**src/rtl/aluv_pkg.sv**
```systemverilog
// Shared constants, FSM state type and opcode helper for the vector-ALU execution unit.
package aluv_pkg;

  localparam logic [3:0] ALUV_ADD = 4'b0100;
  localparam logic [3:0] ALUV_SUB = 4'b1101;
  localparam logic [3:0] ALUV_MUL = 4'b0101;

  typedef enum logic [1:0] {
    IDLE,
    EXEC,
    DONE
  } state_t;

  function automatic logic is_supported(input logic [3:0] sel);
    return (sel == ALUV_ADD) || (sel == ALUV_SUB) || (sel == ALUV_MUL);
  endfunction

endpackage

```
**src/rtl/aluv_if.sv**
```systemverilog
// Operand/selector request channel and result channel between the issue stage and the ALU.
interface aluv_if #(
  parameter int DATA_WIDTH    = 8,
  parameter int LANES         = 8,
  parameter int SELECTOR_SIZE = 4
);
  logic                                in_valid;
  logic                                in_ready;
  logic [SELECTOR_SIZE-1:0]            selector;
  logic [LANES-1:0][DATA_WIDTH-1:0]    operand1;
  logic [LANES-1:0][DATA_WIDTH-1:0]    operand2;
  logic                                out_valid;
  logic                                out_ready;
  logic [LANES-1:0][DATA_WIDTH-1:0]    out;
  logic                                err;

  modport master (
    output in_valid, selector, operand1, operand2, out_ready,
    input  in_ready, out_valid, out, err
  );

  modport slave (
    input  in_valid, selector, operand1, operand2, out_ready,
    output in_ready, out_valid, out, err
  );
endinterface

```
**src/rtl/aluv_lane.sv**
```systemverilog
// Combinational single-lane ADD/SUB/MUL; unsupported selectors yield zero and raise unsup.
module aluv_lane
  import aluv_pkg::*;
#(
  parameter int DATA_WIDTH    = 8,
  parameter int SELECTOR_SIZE = 4
) (
  input  logic [DATA_WIDTH-1:0]    a,
  input  logic [DATA_WIDTH-1:0]    b,
  input  logic [SELECTOR_SIZE-1:0] sel,
  output logic [DATA_WIDTH-1:0]    res,
  output logic                     unsup
);

  always_comb begin
    res   = '0;
    unsup = !is_supported(sel);
    case (sel)
      ALUV_ADD: res = a + b;
      ALUV_SUB: res = a - b;
      ALUV_MUL: res = DATA_WIDTH'(a * b);
      default:  res = '0;
    endcase
  end

endmodule

```
**src/rtl/aluv_exec_unit.sv**
```systemverilog
// Sequential vector-ALU: latches one request, computes LANES_PER_CYCLE lanes per cycle,
// and holds the result until the consumer takes it.
//   state | meaning
//   IDLE  | waiting for a request, in_ready=1
//   EXEC  | computing one lane group per cycle
//   DONE  | result held, out_valid=1; may accept the next request on retire
module aluv_exec_unit
  import aluv_pkg::*;
#(
  parameter int DATA_WIDTH      = 8,
  parameter int LANES           = 8,
  parameter int SELECTOR_SIZE   = 4,
  parameter int LANES_PER_CYCLE = 2
) (
  input logic  clk,
  input logic  rst_n,
  aluv_if.slave bus
);

  localparam int NGROUPS = LANES / LANES_PER_CYCLE;
  localparam int CNT_W   = (NGROUPS > 1) ? $clog2(NGROUPS) : 1;

  generate
    if (LANES % LANES_PER_CYCLE != 0) begin : g_bad_lpc
      $error("aluv_exec_unit: LANES must be divisible by LANES_PER_CYCLE");
    end
  endgenerate

  // Same bit layout as the flat lane vector, viewed as lane groups.
  typedef logic [NGROUPS-1:0][LANES_PER_CYCLE-1:0][DATA_WIDTH-1:0] grp_vec_t;

  state_t                                    state, state_nxt;
  logic [CNT_W-1:0]                          cnt;
  logic [SELECTOR_SIZE-1:0]                  sel_q;
  grp_vec_t                                  a_q, b_q, out_q;
  logic                                      out_valid_q, err_q;
  logic                                      accept, last_grp;
  logic [LANES_PER_CYCLE-1:0][DATA_WIDTH-1:0] res;
  logic [LANES_PER_CYCLE-1:0]                unsup;

  assign bus.in_ready  = (state == IDLE) || ((state == DONE) && bus.out_ready);
  assign accept        = bus.in_valid && bus.in_ready;
  assign last_grp      = (cnt == CNT_W'(NGROUPS - 1));
  assign bus.out       = out_q;
  assign bus.out_valid = out_valid_q;
  assign bus.err       = err_q;

  for (genvar g = 0; g < LANES_PER_CYCLE; g++) begin : g_lane
    aluv_lane #(
      .DATA_WIDTH    (DATA_WIDTH),
      .SELECTOR_SIZE (SELECTOR_SIZE)
    ) u_lane (
      .a     (a_q[cnt][g]),
      .b     (b_q[cnt][g]),
      .sel   (sel_q),
      .res   (res[g]),
      .unsup (unsup[g])
    );
  end

  always_ff @(posedge clk) begin
    if (!rst_n) state <= IDLE;
    else        state <= state_nxt;
  end

  always_comb begin
    state_nxt = state;
    case (state)
      IDLE: if (accept) state_nxt = EXEC;
      EXEC: if (last_grp) state_nxt = DONE;
      DONE: if (bus.out_ready) state_nxt = accept ? EXEC : IDLE;
      default: state_nxt = IDLE;
    endcase
  end

  always_ff @(posedge clk) begin
    if (!rst_n) begin
      cnt         <= '0;
      sel_q       <= '0;
      a_q         <= '0;
      b_q         <= '0;
      out_q       <= '0;
      out_valid_q <= 1'b0;
      err_q       <= 1'b0;
    end else if (accept) begin
      sel_q       <= bus.selector;
      a_q         <= bus.operand1;
      b_q         <= bus.operand2;
      out_q       <= '0;
      cnt         <= '0;
      out_valid_q <= 1'b0;
      err_q       <= 1'b0;
    end else if (state == EXEC) begin
      out_q[cnt] <= res;
      if (last_grp) begin
        cnt         <= '0;
        out_valid_q <= 1'b1;
        err_q       <= |unsup;
      end else begin
        cnt <= cnt + 1'b1;
      end
    end else if ((state == DONE) && bus.out_ready) begin
      out_valid_q <= 1'b0;
      err_q       <= 1'b0;
    end
  end

endmodule

```
**src/flat_wrapper.sv**
```systemverilog
// flat-port wrapper written by rule: the top's interface ports become plain ports
module aluv_exec_unit_flat import aluv_pkg::*;
#(
  parameter int DATA_WIDTH      = 8,
  parameter int LANES           = 8,
  parameter int SELECTOR_SIZE   = 4,
  parameter int LANES_PER_CYCLE = 2
)
  (clk, rst_n, bus_in_valid, bus_selector, bus_operand1, bus_operand2, bus_out_ready, bus_in_ready, bus_out_valid, bus_out, bus_err);
  aluv_if #(.DATA_WIDTH(DATA_WIDTH), .LANES(LANES), .SELECTOR_SIZE(SELECTOR_SIZE)) bus_i ();
  input logic clk;
  input logic rst_n;
  input wire logic [$bits(bus_i.in_valid)-1:0] bus_in_valid;
  input wire logic [$bits(bus_i.selector)-1:0] bus_selector;
  input wire logic [$bits(bus_i.operand1)-1:0] bus_operand1;
  input wire logic [$bits(bus_i.operand2)-1:0] bus_operand2;
  input wire logic [$bits(bus_i.out_ready)-1:0] bus_out_ready;
  output wire logic [$bits(bus_i.in_ready)-1:0] bus_in_ready;
  output wire logic [$bits(bus_i.out_valid)-1:0] bus_out_valid;
  output wire logic [$bits(bus_i.out)-1:0] bus_out;
  output wire logic [$bits(bus_i.err)-1:0] bus_err;
  assign bus_i.in_valid = bus_in_valid;
  assign bus_i.selector = bus_selector;
  assign bus_i.operand1 = bus_operand1;
  assign bus_i.operand2 = bus_operand2;
  assign bus_i.out_ready = bus_out_ready;
  assign bus_in_ready = bus_i.in_ready;
  assign bus_out_valid = bus_i.out_valid;
  assign bus_out = bus_i.out;
  assign bus_err = bus_i.err;
  aluv_exec_unit #(.DATA_WIDTH(DATA_WIDTH), .LANES(LANES), .SELECTOR_SIZE(SELECTOR_SIZE), .LANES_PER_CYCLE(LANES_PER_CYCLE)) u_core (.clk(clk), .rst_n(rst_n), .bus(bus_i));
endmodule
```
**config.mk**
```make
export PLATFORM = asap7
export DESIGN_NAME = aluv_exec_unit_flat
export DESIGN_NICKNAME = d
export VERILOG_FILES = /design/src/rtl/aluv_pkg.sv /design/src/rtl/aluv_if.sv /design/src/rtl/aluv_lane.sv /design/src/rtl/aluv_exec_unit.sv /design/src/flat_wrapper.sv
export SDC_FILE = /design/constraint.sdc
export NUM_CORES = 1
export LEC_CHECK = 0
export BUFFER_PORTS_ARGS = -buffer_cell BUFx2_ASAP7_75t_R
export CORE_MARGIN = 1
export CORE_UTILIZATION = 45
export CORNER = WC
export CTS_CLUSTER_SIZE = 24
export DETAILED_ROUTE_END_ITERATION = 12
export PLACE_DENSITY = 0.76
export SLEW_MARGIN = 10
export SYNTH_ARGS = -nofsm -noshare
export SYNTH_HDL_FRONTEND = slang
export SYNTH_SLANG_ARGS = --single-unit
```
**constraint.sdc**
```tcl
# times in ps, capacitances in fF
create_clock -name clk -period 1495 [get_ports clk]
set_input_delay 149.5 -clock clk [delete_from_list [all_inputs] [get_ports clk]]
set_output_delay 149.5 -clock clk [all_outputs]
set_load 3 [all_outputs]
```
**asap7_excerpts/config.mk**
```make
# Excerpt of asap7/config.mk
# A value set with ?= is a default, which the design's own settings replace.
export DONT_USE_CELLS          = *x1p*_ASAP7* *xp*_ASAP7*
export DONT_USE_CELLS          += SDF* ICG*
export MIN_ROUTING_LAYER       ?= M2
export MIN_CLK_ROUTING_LAYER   ?= M4
export MAX_ROUTING_LAYER       ?= M7
```
**asap7_excerpts/tech.lef**
```lef
# Excerpt of asap7/lef/asap7_tech_1x_201209.lef
LAYER M2
  TYPE ROUTING ;
  DIRECTION HORIZONTAL ;
  WIDTH 0.018 ;
  PITCH 0.045 0.036 ;
END M2
LAYER M3
  TYPE ROUTING ;
  DIRECTION VERTICAL ;
  PITCH 0.036 ;
  WIDTH 0.018 ;
END M3
LAYER M4
  TYPE ROUTING ;
  DIRECTION HORIZONTAL ;
  PITCH 0.048 ;
  WIDTH 0.024 ;
END M4
LAYER M5
  TYPE ROUTING ;
  DIRECTION VERTICAL ;
  PITCH 0.048 ;
  WIDTH 0.024 ;
END M5
LAYER M6
  TYPE ROUTING ;
  DIRECTION HORIZONTAL ;
  PITCH 0.064 ;
  WIDTH 0.032 ;
END M6
LAYER M7
  TYPE ROUTING ;
  DIRECTION VERTICAL ;
  PITCH 0.064 ;
  WIDTH 0.032 ;
  TYPE ROUTING ;
  DIRECTION VERTICAL ;
END M7
# Excerpt of asap7/lef/asap7sc7p5t_28_R_1x_220121a.lef
SITE asap7sc7p5t
  CLASS CORE ;
  SIZE 0.054 BY 0.270 ;
END asap7sc7p5t
```
**asap7_excerpts/setRC.tcl**
```tcl
# Excerpt of asap7/setRC.tcl
# kohm/um and fF/um, for estimates until the routed wires are extracted.
set_layer_rc -layer M2 -resistance 4.62311E-02 -capacitance 1.84542E-01
set_layer_rc -layer M3 -resistance 3.63251E-02 -capacitance 1.53955E-01
set_layer_rc -layer M4 -resistance 2.03083E-02 -capacitance 1.89434E-01
set_layer_rc -layer M5 -resistance 1.93005E-02 -capacitance 1.71593E-01
set_layer_rc -layer M6 -resistance 1.18619E-02 -capacitance 1.76146E-01
set_layer_rc -layer M7 -resistance 1.25311E-02 -capacitance 1.47030E-01
set_wire_rc -signal -resistance 3.23151E-02 -capacitance 1.73323E-01
set_wire_rc -clock -resistance 5.13971E-02 -capacitance 1.44549E-01
```
**asap7_excerpts/cells.lib**
```liberty
/* Parts of the Liberty data used for synthesis and timing (excerpt, values as in the source). It
   holds, for a selection of cell families, the type with the most total area after synthesis. Some
   cells of the worst setup path after layout are included. Delay tables are given for some arcs of
   that path, cut to the rows and columns near its slews and loads. Of an arc's conditions, only
   those that set its delay on the path are kept. Units and nominal conditions, the same in each
   file, are given once. Other cells, attributes and tables are omitted. */
/* asap7/lib/NLDM/asap7sc7p5t_AO_RVT_SS_nldm_211120.lib.gz */
library (asap7sc7p5t_AO_RVT_SS_nldm_211120) {
  delay_model : table_lookup;
  capacitive_load_unit (1,ff);
  leakage_power_unit : "1pW";
  time_unit : "1ps";
  voltage_unit : "1V";
  input_threshold_pct_fall : 50;
  input_threshold_pct_rise : 50;
  nom_temperature : 100;
  nom_voltage : 0.63;
  output_threshold_pct_fall : 50;
  output_threshold_pct_rise : 50;
  slew_lower_threshold_pct_fall : 10;
  slew_lower_threshold_pct_rise : 10;
  slew_upper_threshold_pct_fall : 90;
  slew_upper_threshold_pct_rise : 90;
  operating_conditions (PVT_0P63V_100C) {
    process : 1;
    temperature : 100;
    voltage : 0.63;
  }
  lu_table_template (delay_template_7x7_x1) {
    variable_1 : input_net_transition;
    variable_2 : total_output_net_capacitance;
  }
  cell (AO211x2_ASAP7_75t_R) {
    area : 0.23328;
    pin (Y) {
      direction : output;
      function : "(A1 * A2) + (B) + (C)";
      max_capacitance : 92.16;
      timing () {
        related_pin : "A2";
        timing_sense : positive_unate;
        timing_type : combinational;
        cell_rise (delay_template_7x7_x1) {
          index_1 ("160, 320");
          index_2 ("1.44, 2.88");
          values ( \
            "71.5245, 78.0369", \
            "94.7342, 101.806" \
          );
        }
      }
    }
    pin (A1) {
      direction : input;
      capacitance : 0.843544;
      rise_capacitance : 0.834482;
      fall_capacitance : 0.843544;
    }
    pin (A2) {
      direction : input;
      capacitance : 0.793978;
      rise_capacitance : 0.789468;
      fall_capacitance : 0.793978;
    }
    pin (B) {
      direction : input;
      capacitance : 0.768002;
      rise_capacitance : 0.759513;
      fall_capacitance : 0.768002;
    }
    pin (C) {
      direction : input;
      capacitance : 0.807729;
      rise_capacitance : 0.807729;
      fall_capacitance : 0.805662;
    }
  }
}
/* asap7/lib/NLDM/asap7sc7p5t_INVBUF_RVT_SS_nldm_220122.lib.gz */
library (asap7sc7p5t_INVBUF_RVT_SS_nldm_211120) {
  lu_table_template (delay_template_7x7_x1) {
    variable_1 : input_net_transition;
    variable_2 : total_output_net_capacitance;
  }
  cell (BUFx2_ASAP7_75t_R) {
    area : 0.0729;
    leakage_power () {
      value : 1885.9;
    }
    pin (Y) {
      direction : output;
      function : "A";
      max_capacitance : 92.16;
    }
    pin (A) {
      direction : input;
      capacitance : 0.5065;
      rise_capacitance : 0.5065;
      fall_capacitance : 0.506375;
    }
  }
  cell (INVx3_ASAP7_75t_R) {
    area : 0.0729;
    pin (Y) {
      direction : output;
      function : "!A";
      max_capacitance : 92.16;
      timing () {
        related_pin : "A";
        timing_sense : negative_unate;
        timing_type : combinational;
        cell_rise (delay_template_7x7_x1) {
          index_1 ("40, 80, 160");
          index_2 ("23.04, 46.08");
          values ( \
            "67.225, 116.441", \
            "82.3563, 130.745", \
            "110.864, 160.448" \
          );
        }
      }
    }
    pin (A) {
      direction : input;
      capacitance : 1.64217;
      rise_capacitance : 1.64217;
      fall_capacitance : 1.6398;
    }
  }
}
/* asap7/lib/NLDM/asap7sc7p5t_OA_RVT_SS_nldm_211120.lib.gz */
library (asap7sc7p5t_OA_RVT_SS_nldm_211120) {
  lu_table_template (delay_template_7x7_x1) {
    variable_1 : input_net_transition;
    variable_2 : total_output_net_capacitance;
  }
  cell (OA211x2_ASAP7_75t_R) {
    area : 0.11664;
    leakage_power () {
      value : 2244.72;
    }
    pin (Y) {
      direction : output;
      function : "(A1 * B * C) + (A2 * B * C)";
      max_capacitance : 92.16;
      timing () {
        related_pin : "A2";
        timing_sense : positive_unate;
        timing_type : combinational;
        cell_fall (delay_template_7x7_x1) {
          index_1 ("10, 20, 40");
          index_2 ("1.44, 2.88, 5.76");
          values ( \
            "50.0065, 56.1222, 65.7965", \
            "52.4528, 58.554, 68.2722", \
            "58.2497, 64.3504, 74.0541" \
          );
        }
      }
    }
    pin (A1) {
      direction : input;
      capacitance : 0.452518;
      rise_capacitance : 0.450054;
      fall_capacitance : 0.452518;
    }
    pin (A2) {
      direction : input;
      capacitance : 0.481403;
      rise_capacitance : 0.481403;
      fall_capacitance : 0.480953;
    }
    pin (B) {
      direction : input;
      capacitance : 0.364942;
      rise_capacitance : 0.364942;
      fall_capacitance : 0.359935;
    }
    pin (C) {
      direction : input;
      capacitance : 0.375156;
      rise_capacitance : 0.375156;
      fall_capacitance : 0.368269;
    }
  }
}
/* asap7/lib/NLDM/asap7sc7p5t_SEQ_RVT_SS_nldm_220123.lib */
library (asap7sc7p5t_SEQ_RVT_SS_nldm_220123) {
  lu_table_template (delay_template_7x7) {
    variable_1 : input_net_transition;
    variable_2 : total_output_net_capacitance;
  }
  cell (DFFHQNx1_ASAP7_75t_R) {
    area : 0.2916;
    leakage_power () {
      value : 3148.24;
    }
    pin (QN) {
      direction : output;
      function : "IQN";
      max_capacitance : 46.08;
    }
    pin (CLK) {
      direction : input;
      capacitance : 0.446638;
      rise_capacitance : 0.446567;
      fall_capacitance : 0.446638;
    }
    pin (D) {
      direction : input;
      capacitance : 0.524726;
      rise_capacitance : 0.524726;
      fall_capacitance : 0.518657;
    }
    ff (IQN,IQNN) {
      clocked_on : "CLK";
      next_state : "!D";
    }
  }
  cell (DFFHQNx3_ASAP7_75t_R) {
    area : 0.32076;
    pin (QN) {
      direction : output;
      function : "IQN";
      max_capacitance : 92.16;
      timing () {
        related_pin : "CLK";
        timing_sense : non_unate;
        timing_type : rising_edge;
        cell_fall (delay_template_7x7) {
          index_1 ("20, 40");
          index_2 ("5.76, 11.52, 23.04, 46.08");
          values ( \
            "127.128, 145.661, 172.727, 216.691", \
            "134.066, 152.595, 179.669, 223.633" \
          );
        }
      }
    }
    pin (CLK) {
      direction : input;
      capacitance : 0.447474;
      rise_capacitance : 0.447474;
      fall_capacitance : 0.446853;
    }
    pin (D) {
      direction : input;
      capacitance : 0.52504;
      rise_capacitance : 0.52504;
      fall_capacitance : 0.518945;
    }
    ff (IQN,IQNN) {
      clocked_on : "CLK";
      next_state : "!D";
    }
  }
}
/* asap7/lib/NLDM/asap7sc7p5t_SIMPLE_RVT_SS_nldm_211120.lib.gz */
library (asap7sc7p5t_SIMPLE_RVT_SS_nldm_211120) {
  lu_table_template (delay_template_7x7_x1) {
    variable_1 : input_net_transition;
    variable_2 : total_output_net_capacitance;
  }
  cell (AND2x2_ASAP7_75t_R) {
    area : 0.08748;
    pin (Y) {
      direction : output;
      function : "(A * B)";
      max_capacitance : 92.16;
      timing () {
        related_pin : "B";
        timing_sense : positive_unate;
        timing_type : combinational;
        cell_fall (delay_template_7x7_x1) {
          index_1 ("80, 160");
          index_2 ("1.44, 2.88");
          values ( \
            "52.0512, 57.0897", \
            "67.3305, 72.7524" \
          );
        }
      }
    }
    pin (A) {
      direction : input;
      capacitance : 0.447496;
      rise_capacitance : 0.447496;
      fall_capacitance : 0.437154;
    }
    pin (B) {
      direction : input;
      capacitance : 0.490388;
      rise_capacitance : 0.489888;
      fall_capacitance : 0.490388;
    }
  }
  cell (FAx1_ASAP7_75t_R) {
    area : 0.20412;
    pin (CON) {
      direction : output;
      function : "(!A * !B) + (!A * !CI) + (!B * !CI)";
      max_capacitance : 46.08;
    }
    pin (SN) {
      direction : output;
      function : "(A * B * !CI) + (A * !B * CI) + (!A * B * CI) + (!A * !B * !CI)";
      max_capacitance : 46.08;
      timing () {
        related_pin : "CI";
        timing_sense : positive_unate;
        timing_type : combinational;
        when : "(!A * B)";
        cell_fall (delay_template_7x7_x1) {
          index_1 ("20, 40");
          index_2 ("0.72, 1.44, 2.88");
          values ( \
            "60.3118, 82.4697, 126.206", \
            "65.8908, 87.9102, 131.954" \
          );
        }
      }
    }
    pin (A) {
      direction : input;
      capacitance : 1.68142;
      rise_capacitance : 1.68142;
      fall_capacitance : 1.67812;
    }
    pin (B) {
      direction : input;
      capacitance : 1.83977;
      rise_capacitance : 1.83875;
      fall_capacitance : 1.83977;
    }
    pin (CI) {
      direction : input;
      capacitance : 1.3961;
      rise_capacitance : 1.3915;
      fall_capacitance : 1.3961;
    }
  }
  cell (NAND2x1_ASAP7_75t_R) {
    area : 0.08748;
    leakage_power () {
      value : 1019.9;
    }
    pin (Y) {
      direction : output;
      function : "(!A) + (!B)";
      max_capacitance : 46.08;
    }
    pin (A) {
      direction : input;
      capacitance : 0.924899;
      rise_capacitance : 0.924899;
      fall_capacitance : 0.89242;
    }
    pin (B) {
      direction : input;
      capacitance : 0.924444;
      rise_capacitance : 0.924352;
      fall_capacitance : 0.924444;
    }
  }
  cell (XNOR2x1_ASAP7_75t_R) {
    area : 0.17496;
    pin (Y) {
      direction : output;
      function : "(A * B) + (!A * !B)";
      max_capacitance : 46.08;
      timing () {
        related_pin : "A";
        timing_sense : negative_unate;
        timing_type : combinational;
        when : "!B";
        cell_rise (delay_template_7x7_x1) {
          index_1 ("10, 20");
          index_2 ("0.72, 1.44");
          values ( \
            "15.9798, 20.7782", \
            "19.1296, 23.9291" \
          );
        }
      }
    }
    pin (A) {
      direction : input;
      capacitance : 1.3931;
      rise_capacitance : 1.38115;
      fall_capacitance : 1.3931;
    }
    pin (B) {
      direction : input;
      capacitance : 1.40192;
      rise_capacitance : 1.39616;
      fall_capacitance : 1.40192;
    }
  }
  cell (XNOR2x2_ASAP7_75t_R) {
    area : 0.16038;
    leakage_power () {
      value : 3279.96;
    }
    pin (Y) {
      direction : output;
      function : "(A * B) + (!A * !B)";
      max_capacitance : 92.16;
    }
    pin (A) {
      direction : input;
      capacitance : 0.902191;
      rise_capacitance : 0.901377;
      fall_capacitance : 0.902191;
    }
    pin (B) {
      direction : input;
      capacitance : 0.858791;
      rise_capacitance : 0.858791;
      fall_capacitance : 0.773648;
    }
  }
}
```
=== After elaboration in Yosys (flattened, before gate mapping) ===
Index checks and enable logic that the tools add are counted.

* Register bits after elaboration: 202
* Input bits: 136
* Logic and storage cells: 80
* Output and inout port bits: 67

* Reductions and logical operators: 12
* Multiply operators: 2
* Muxes and demuxes: 20
* Order comparisons: 2
* Bitwise logic cells: 1
* Add/subtract/negate cells: 5
* Equal/unequal tests: 9

{| class="wikitable"
|+ Operators with widths
! kind !! count
|-
| binary-select mux 16 bit (select 2 bit) || 2
|-
| bitwise mux 64 bit || 1
|-
| 2-to-1 mux 16 bit || 3
|-
| one-hot mux 8 bit (3 select lines) || 2
|-
| demux 16 bit (select 2 bit) || 1
|-
| adder 8 bit || 2
|-
| multiplier 8 x 8 -> 8 bit || 2
|-
| subtractor 8 bit || 2
|-
| == test 4 x 3 -> 1 bit (second input constant) || 2
|-
| 2-to-1 mux 2 bit || 4
|-
| 2-to-1 mux 1 bit || 6
|-
| one-hot mux 2 bit (3 select lines) || 1
|-
| == test 2 bit (second input constant) || 2
|-
| == test 4 bit (second input constant) || 1
|-
| != test 2 x 1 -> 1 bit (second input constant) || 2
|-
| logical AND 1 bit || 3
|-
| logical OR 1 bit || 3
|-
| less-than comparator 2 x 3 -> 1 bit (second input constant) || 1
|-
| AND reduction 3 bit || 1
|-
| adder 2 x 1 -> 2 bit (second input constant) || 1
|-
| == test 2 x 1 -> 1 bit (second input constant) || 1
|-
| >= comparator 2 x 1 -> 1 bit (second input constant) || 1
|-
| zero test 2 bit || 1
|-
| != test 2 bit (second input constant) || 1
|-
| 5 further kinds || 5
|}

=== Logic depth before layout (Yosys ltp) ===
* Depth in word-level cells: 7
* Gate-level depth with buffers: 23
* Depth with buffers taken out: 19

=== Hierarchy ===
Synthesis repeated with hierarchy kept, for this count alone.

* Cell total of the unflattened synthesis: 1,523
* Area, all modules: 186.099 um^2

{| class="wikitable"
|+ Modules (own cells, without submodules)
! module !! cells an instance !! area an instance (um^2) !! instances !! sequential area each (um^2)
|-
| aluv_exec_unit || 1,171 || 145.013 || 1 || 58.903
|-
| aluv_lane (u_core.g_lane[1].u_lane) || 178 || 20.937 || 1 || 0.000
|-
| aluv_lane (u_core.g_lane[0].u_lane) || 174 || 20.150 || 1 || 0.000
|}

=== Worst setup path after synthesis ===
No wires, ideal clock.

* Path kind: flip-flop to flip-flop
* Start: reg u_core.cnt[0]
* End: reg u_core.out_q, in the netlist u_core.bus.out[15]
* Cell stages (with the launch flop): 23
* Setup time: 8.5 ps
* Slack: 372.4 ps
* Data arrival time: 1,114.1 ps
* Path buffers: 4
* Data required time: 1,486.5 ps
* Clock period less this slack: 1,122.6 ps
* Cells stage by stage: DFFHQNx1 BUFx6f BUFx3 AND2x2 AO211x2 NAND2x1 BUFx2 AND2x2 FAx1 XOR2x2 FAx1 FAx1 INVx1 MAJx2 MAJx2 XNOR2x2 XNOR2x2 XNOR2x1 XNOR2x2 XNOR2x1 AO22x2 OA211x2 BUFx2

* Longest elaborated chain between the ends: 5
* Elaborated cells on any way between the ends: 14
* Classes of those cells: add/sub: 2; mul: 1; order compare: 2; mux: 8; reduce/logical: 1

{| class="wikitable"
|+ RTL lines
! item !! RTL line !! text
|-
| start: declaration || aluv_exec_unit.sv:33 || <nowiki>logic [CNT_W-1:0] cnt;</nowiki>
|-
| start signal: assignment || aluv_exec_unit.sv:100 || <nowiki>cnt <= cnt + 1'b1;</nowiki>
|-
| binary-select mux 16 bit (select 2 bit), or another cell as far along || aluv_exec_unit.sv:53 || <nowiki>.a (a_q[cnt][g]),</nowiki>
|-
| 2-to-1 mux 16 bit, or another cell as far along || n/a ||
|-
| multiplier 8 x 8 -> 8 bit, or another cell as far along || aluv_lane.sv:21 || <nowiki>ALUV_MUL: res = DATA_WIDTH'(a * b);</nowiki>
|-
| one-hot mux 8 bit (3 select lines) / demux 16 bit (select 2 bit) (equally long branches) || aluv_lane.sv:18, aluv_exec_unit.sv:94 ||
|-
| bitwise mux 64 bit * || aluv_exec_unit.sv:94 || <nowiki>out_q[cnt] <= res;</nowiki>
|-
| end signal: indexed assignment || aluv_exec_unit.sv:94 ||
|-
| end: declaration || aluv_exec_unit.sv:35 || <nowiki>grp_vec_t a_q, b_q, out_q;</nowiki>
|}

Every way passes the cells marked *; elsewhere a longest branch is shown, timed or not. The select of a mux whose other input is x is not followed.
A chain may end at the register's enable or synchronous reset.

=== Worst setup path in the final report ===
Ends and elaborated chain as after synthesis.

=== Cells and area after synthesis, for the excerpt's cell types ===
{| class="wikitable"
|+ Instances and area
! cell type !! count !! area (um^2)
|-
| DFFHQNx1 || 202 || 58.903
|-
| OA211x2 || 217 || 25.311
|-
| NAND2x1 || 233 || 20.383
|-
| BUFx2 || 272 || 19.829
|-
| XNOR2x2 || 51 || 8.179
|-
| AND2x2 || 76 || 6.648
|-
| FAx1 || 31 || 6.328
|-
| AO211x2 || 27 || 6.299
|-
| XNOR2x1 || 10 || 1.750
|-
| INVx3 || 1 || 0.073
|-
| other types (27) || 366 || 31.551
|-
| all cells || 1,486 || 185.253
|}

=== Slew, load and delay along the final worst setup path ===
Loads are pin plus wire capacitance. Wire resistance can move a delay away from a plain table lookup.

* Path kind: flip-flop to flip-flop
* Launch clock arrival: 147.0 ps

{| class="wikitable"
|+ Arc by arc
! cell type !! arc !! transitions !! wire delay to the input (ps) !! input slew (ps) !! load capacitance (fF) !! arc delay (ps)
|-
| DFFHQNx3 || CLK->QN || rise->fall || 0.0 || 24.6 || 20.64 || 164.3
|-
| INVx3 || A->Y || fall->rise || 6.5 || 127.9 || 43.96 || 138.1
|-
| AO211x2 || A2->Y || rise->rise || 9.6 || 240.3 || 1.69 || 84.3
|-
| NAND2x1 || B->Y || rise->fall || 0.2 || 27.0 || 11.37 || 60.9
|-
| AND2x2 || B->Y || fall->fall || 2.6 || 118.6 || 1.66 || 60.2
|-
| FAx1 || CI->SN || fall->fall || 0.1 || 20.6 || 2.05 || 100.7
|-
| XOR2x2 || B->Y || fall->fall || 0.1 || 102.1 || 1.49 || 61.1
|-
| FAx1 || CI->CON || fall->rise || 0.1 || 21.1 || 2.84 || 60.0
|-
| FAx1 || CON->SN || rise->fall || 0.0 || 109.8 || 1.90 || 50.4
|-
| FAx1 || B->CON || fall->rise || 0.1 || 95.1 || 0.67 || 54.4
|-
| INVx1 || A->Y || rise->fall || 0.0 || 69.5 || 2.36 || 36.8
|-
| MAJx2 || C->Y || fall->fall || 0.1 || 40.7 || 1.08 || 49.7
|-
| MAJx2 || C->Y || fall->fall || 0.1 || 20.8 || 0.87 || 43.6
|-
| XNOR2x2 || B->Y || fall->rise || 0.1 || 16.7 || 0.99 || 44.1
|-
| XNOR2x2 || B->Y || rise->fall || 0.1 || 16.4 || 1.45 || 54.9
|-
| XNOR2x1 || A->Y || fall->rise || 0.1 || 18.7 || 0.89 || 19.9
|-
| XNOR2x2 || B->Y || rise->fall || 0.1 || 26.1 || 1.42 || 57.5
|-
| XNOR2x1 || A->Y || fall->fall || 0.1 || 18.6 || 0.55 || 29.8
|-
| AO22x2 || B1->Y || fall->fall || 0.0 || 15.9 || 2.22 || 45.1
|-
| OA211x2 || A2->Y || fall->fall || 0.1 || 24.8 || 0.63 || 50.4
|}

* Data arrival time: 1,433.5 ps
* Data required time: 1,632.3 ps
* Slack: 198.8 ps

==> reports/metrics.cfg <==
[yosys]
yosys.cell_types.count=37
yosysSeqAreaShare_pct=31.80
ys_warn_count=1
ys_async_sr_fraction_pct=0
synth_seq_cells=202
synth_area_per_cell_um2=0.1247
synthesis.area_um2=185.3
synthesis.nets=1653
synthCells=1486
synth_ff_type=DFFHQNx1

[setup_path]
cp_slowest_cell=DFFHQNx3
critical_path_class=reg2reg
r2r_end=u_core.bus.out[15]
startpoint_type=flop
path_cells=INVx3, AO211x2, NAND2x1, AND2x2, FAx1, XOR2x2, FAx1, FAx1, INVx1, MAJx2, MAJx2, XNOR2x2, XNOR2x2, XNOR2x1, XNOR2x2, XNOR2x1, AO22x2, OA211x2
max_stage_delay_ps=164
reg2reg_depth=18
cp.arrival_ps=1433
r2r-start=u_core.cnt[0]
r2r_slack_ps=199
cp_max_fo=43
critPathRequiredTime_ps=1632
cp-end-kind=flop

[timing]
tns_ps=0
fmax_mhz=771.5
holdWs_ps=47.57
tightestPinTransition_ps=242.8
finalCritPeriodShare_pct=86.70
final_hold_viol_count=0
layout_min_cycle_time_ps=1296
finalMaxSlewViolations=0
setup_violations=0
skew_ps=15.47
relSlewSlack_pct=24.13
setup_slack_ps=198.8
rsz0062_at_grt=false

[placement]
pre_cts_ws_ps=204.3
port_buffers=202
dp_cells=1549
gp_congestion=0.5711
place_hpwl_um=2846

[route]
m4_length_um=423
antenna_left=0
wl_m3_um=1718
wl_um=3847
route.vias.total=11911
drc=0
top_layer=M5
m2_length_um=1573
drt_iter0_drc=437
drt-wirelength-per-cell_um=2.406
drtPass1Iterations=4
viasPerCell=7.449

[grt]
grt_usage_pct=9.120
grt_overflow_total=0
grt_pass1_vias=10871
grt_pass1_wl_um=5920
grt_max_degree=79

[clock_tree]
tritoncts=done
clock_path_buffers=3
cts-root-buf=BUFx4
path_clk_slew_ps=25
cts_buffers=27
clk_latency_ps=151
htreeDepth=1
post-cts-setup-buffers=0
ctsHoldBuffers=0
clkSinkCount=202
cts_resized=0

[layout]
nFillCells=1994
post_route_cells_drive_above_1_share_pct=49.14
diodes=0
fin_cells=1599
num-nets-final=1597
seq_area_um2=58.95
multi_input_area_um2=98.01
area_growth_pct=3.062

[min_path]
holdPathEnd=u_core.a_q[50]
worstHoldPathCells=2
min-delay-start=bus_operand1[50]
hp-class=in2reg

[die]
die-area_um2=496.8
die_w_um=22.29
row_count=74
initial_utilization_pct=45.79
pin_count=203
die_y_um=22.29
core_region_area_um2=404.6

[flow_run]
drv_cap=0

[run_status]
status=finished, final reports clean

[power_and_ir_drop]
power.leakage_nw=2378
p_per_area_nw_per_um2=1984
peakVddDrop_mv=0.7754
total_power_uw=378.8

[worst max-delay path by stage]
stage,start,endpoint,cells after the start
finish,u_core.cnt[0],u_core.bus.out[15],18
global route,u_core.cnt[0],u_core.bus.out[15],18
CTS,u_core.cnt[0],u_core.bus.out[15],19
detailed placement,u_core.cnt[0],u_core.bus.out[15],19
global placement,u_core.cnt[0],u_core.bus.out[15],18
floorplan,u_core.cnt[0],u_core.bus.out[15],22
[report_power, final]
part	total (mW)	internal (mW)	leakage [nW]	switching, mW
clock network	0.125	0.0764	149	0.0489
logic	0.109	0.0554	1680	0.0516
registers	0.145	0.137	551	0.00664
[cell usage after synthesis (15+ instances only)]
| cell | n | area, µm² |
|---|---|---|
| AO21x1 | 60 | 5.249 |
| AO22x1 | 18 | 2.362 |
| OAI21x1 | 21 | 2.449 |
| DFFHQNx1 | 202 | 58.90 |
| AO211x2 | 27 | 6.299 |
| BUFx3 | 16 | 1.400 |
| INVx1 | 125 | 5.468 |
| AND2x2 | 76 | 6.648 |
| OA211x2 | 217 | 25.31 |
| XOR2x2 | 23 | 3.689 |
| OR2x2 | 24 | 2.100 |
| BUFx2 | 272 | 19.83 |
| FAx1 | 31 | 6.328 |
| NAND2x1 | 233 | 20.38 |
| AND3x1 | 15 | 1.312 |
| XNOR2x2 | 51 | 8.179 |
[flip-flops by register name (all words and copies together), names as in the netlist]
| name | cells |
|---|---|
| u_core.cnt | 2 |
| u_core.state | 2 |
| u_core.b_q | 64 |
| u_core.bus.out_valid | 1 |
| u_core.bus.out | 64 |
| u_core.a_q | 64 |
| u_core.bus.err | 1 |
| u_core.sel_q | 4 |
[area by class of cell]
cell class                 count  area share, %
clock buffer                  46          3.925
clock inverter                 4         0.3436
inverter                     129          3.009
multi-input combinational    858          51.33
sequential                   202          30.87
tap                          148          2.260
timing repair buffer         212          8.255
[worst max-delay path, delay by kind of cell, from the launching register on]
family | cells | cell delay, ps
xor gates and xnor gates | 6 | 267
AOI/OAI and AO/OA | 3 | 180
adders and majority gates | 5 | 359
DFF | 1 | 164
buffers and inverters | 2 | 175
and+or+nand+nor | 2 | 121
[logic make-up after synthesis]
group                    after synthesis  synth area share (%)
AO/OA/AOI/OAI                        365                 23.89
buffers and inverters                426                 15.30
XOR/XNOR                              86                 7.540
adder cells (fa/ha/maj)               42                 4.195
flip-flops                           202                 31.80
AND/OR/NAND/NOR                      365                 17.28
[per-stage QoR]
step           util (%)  instance area (µm²)
6_report          47.19                190.9
5_1_grt           47.19                190.9
4_1_cts           47.19                190.9
3_5_place_dp      45.17                182.8
3_3_place_gp      45.17                182.8
2_1_floorplan         -                185.3
[cells in the final DEF (no fill, tap or decap), types with 3 or more instances in the layout]
cell      instances
MAJx2            11
OA211x2         217
XOR2x2           23
NOR2x1            7
AO211x2          27
DFFHQNx1        200
OAI21x1          21
FAx1             31
OA21x2           12
BUFx2           211
OR2x2            24
BUFx4f            5
XNOR2x1          10
AND2x2           76
BUFx10            5
XNOR2x2          51
NAND2x1         233
BUFx3             3
BUFx4             4
AO22x1           18
OR3x1             7
INVx1           125
AND3x1           15
BUFx8            24
AO21x1           60
[routing by layer]
metal  track usage, %  up-vias
M1                  -     4538
M2              23.10     6539
M3              16.67      727
M4              2.719      107
M5              2.171        0
M6                  0        0
M7                  0        -
(Power assumes the default switching activity.)
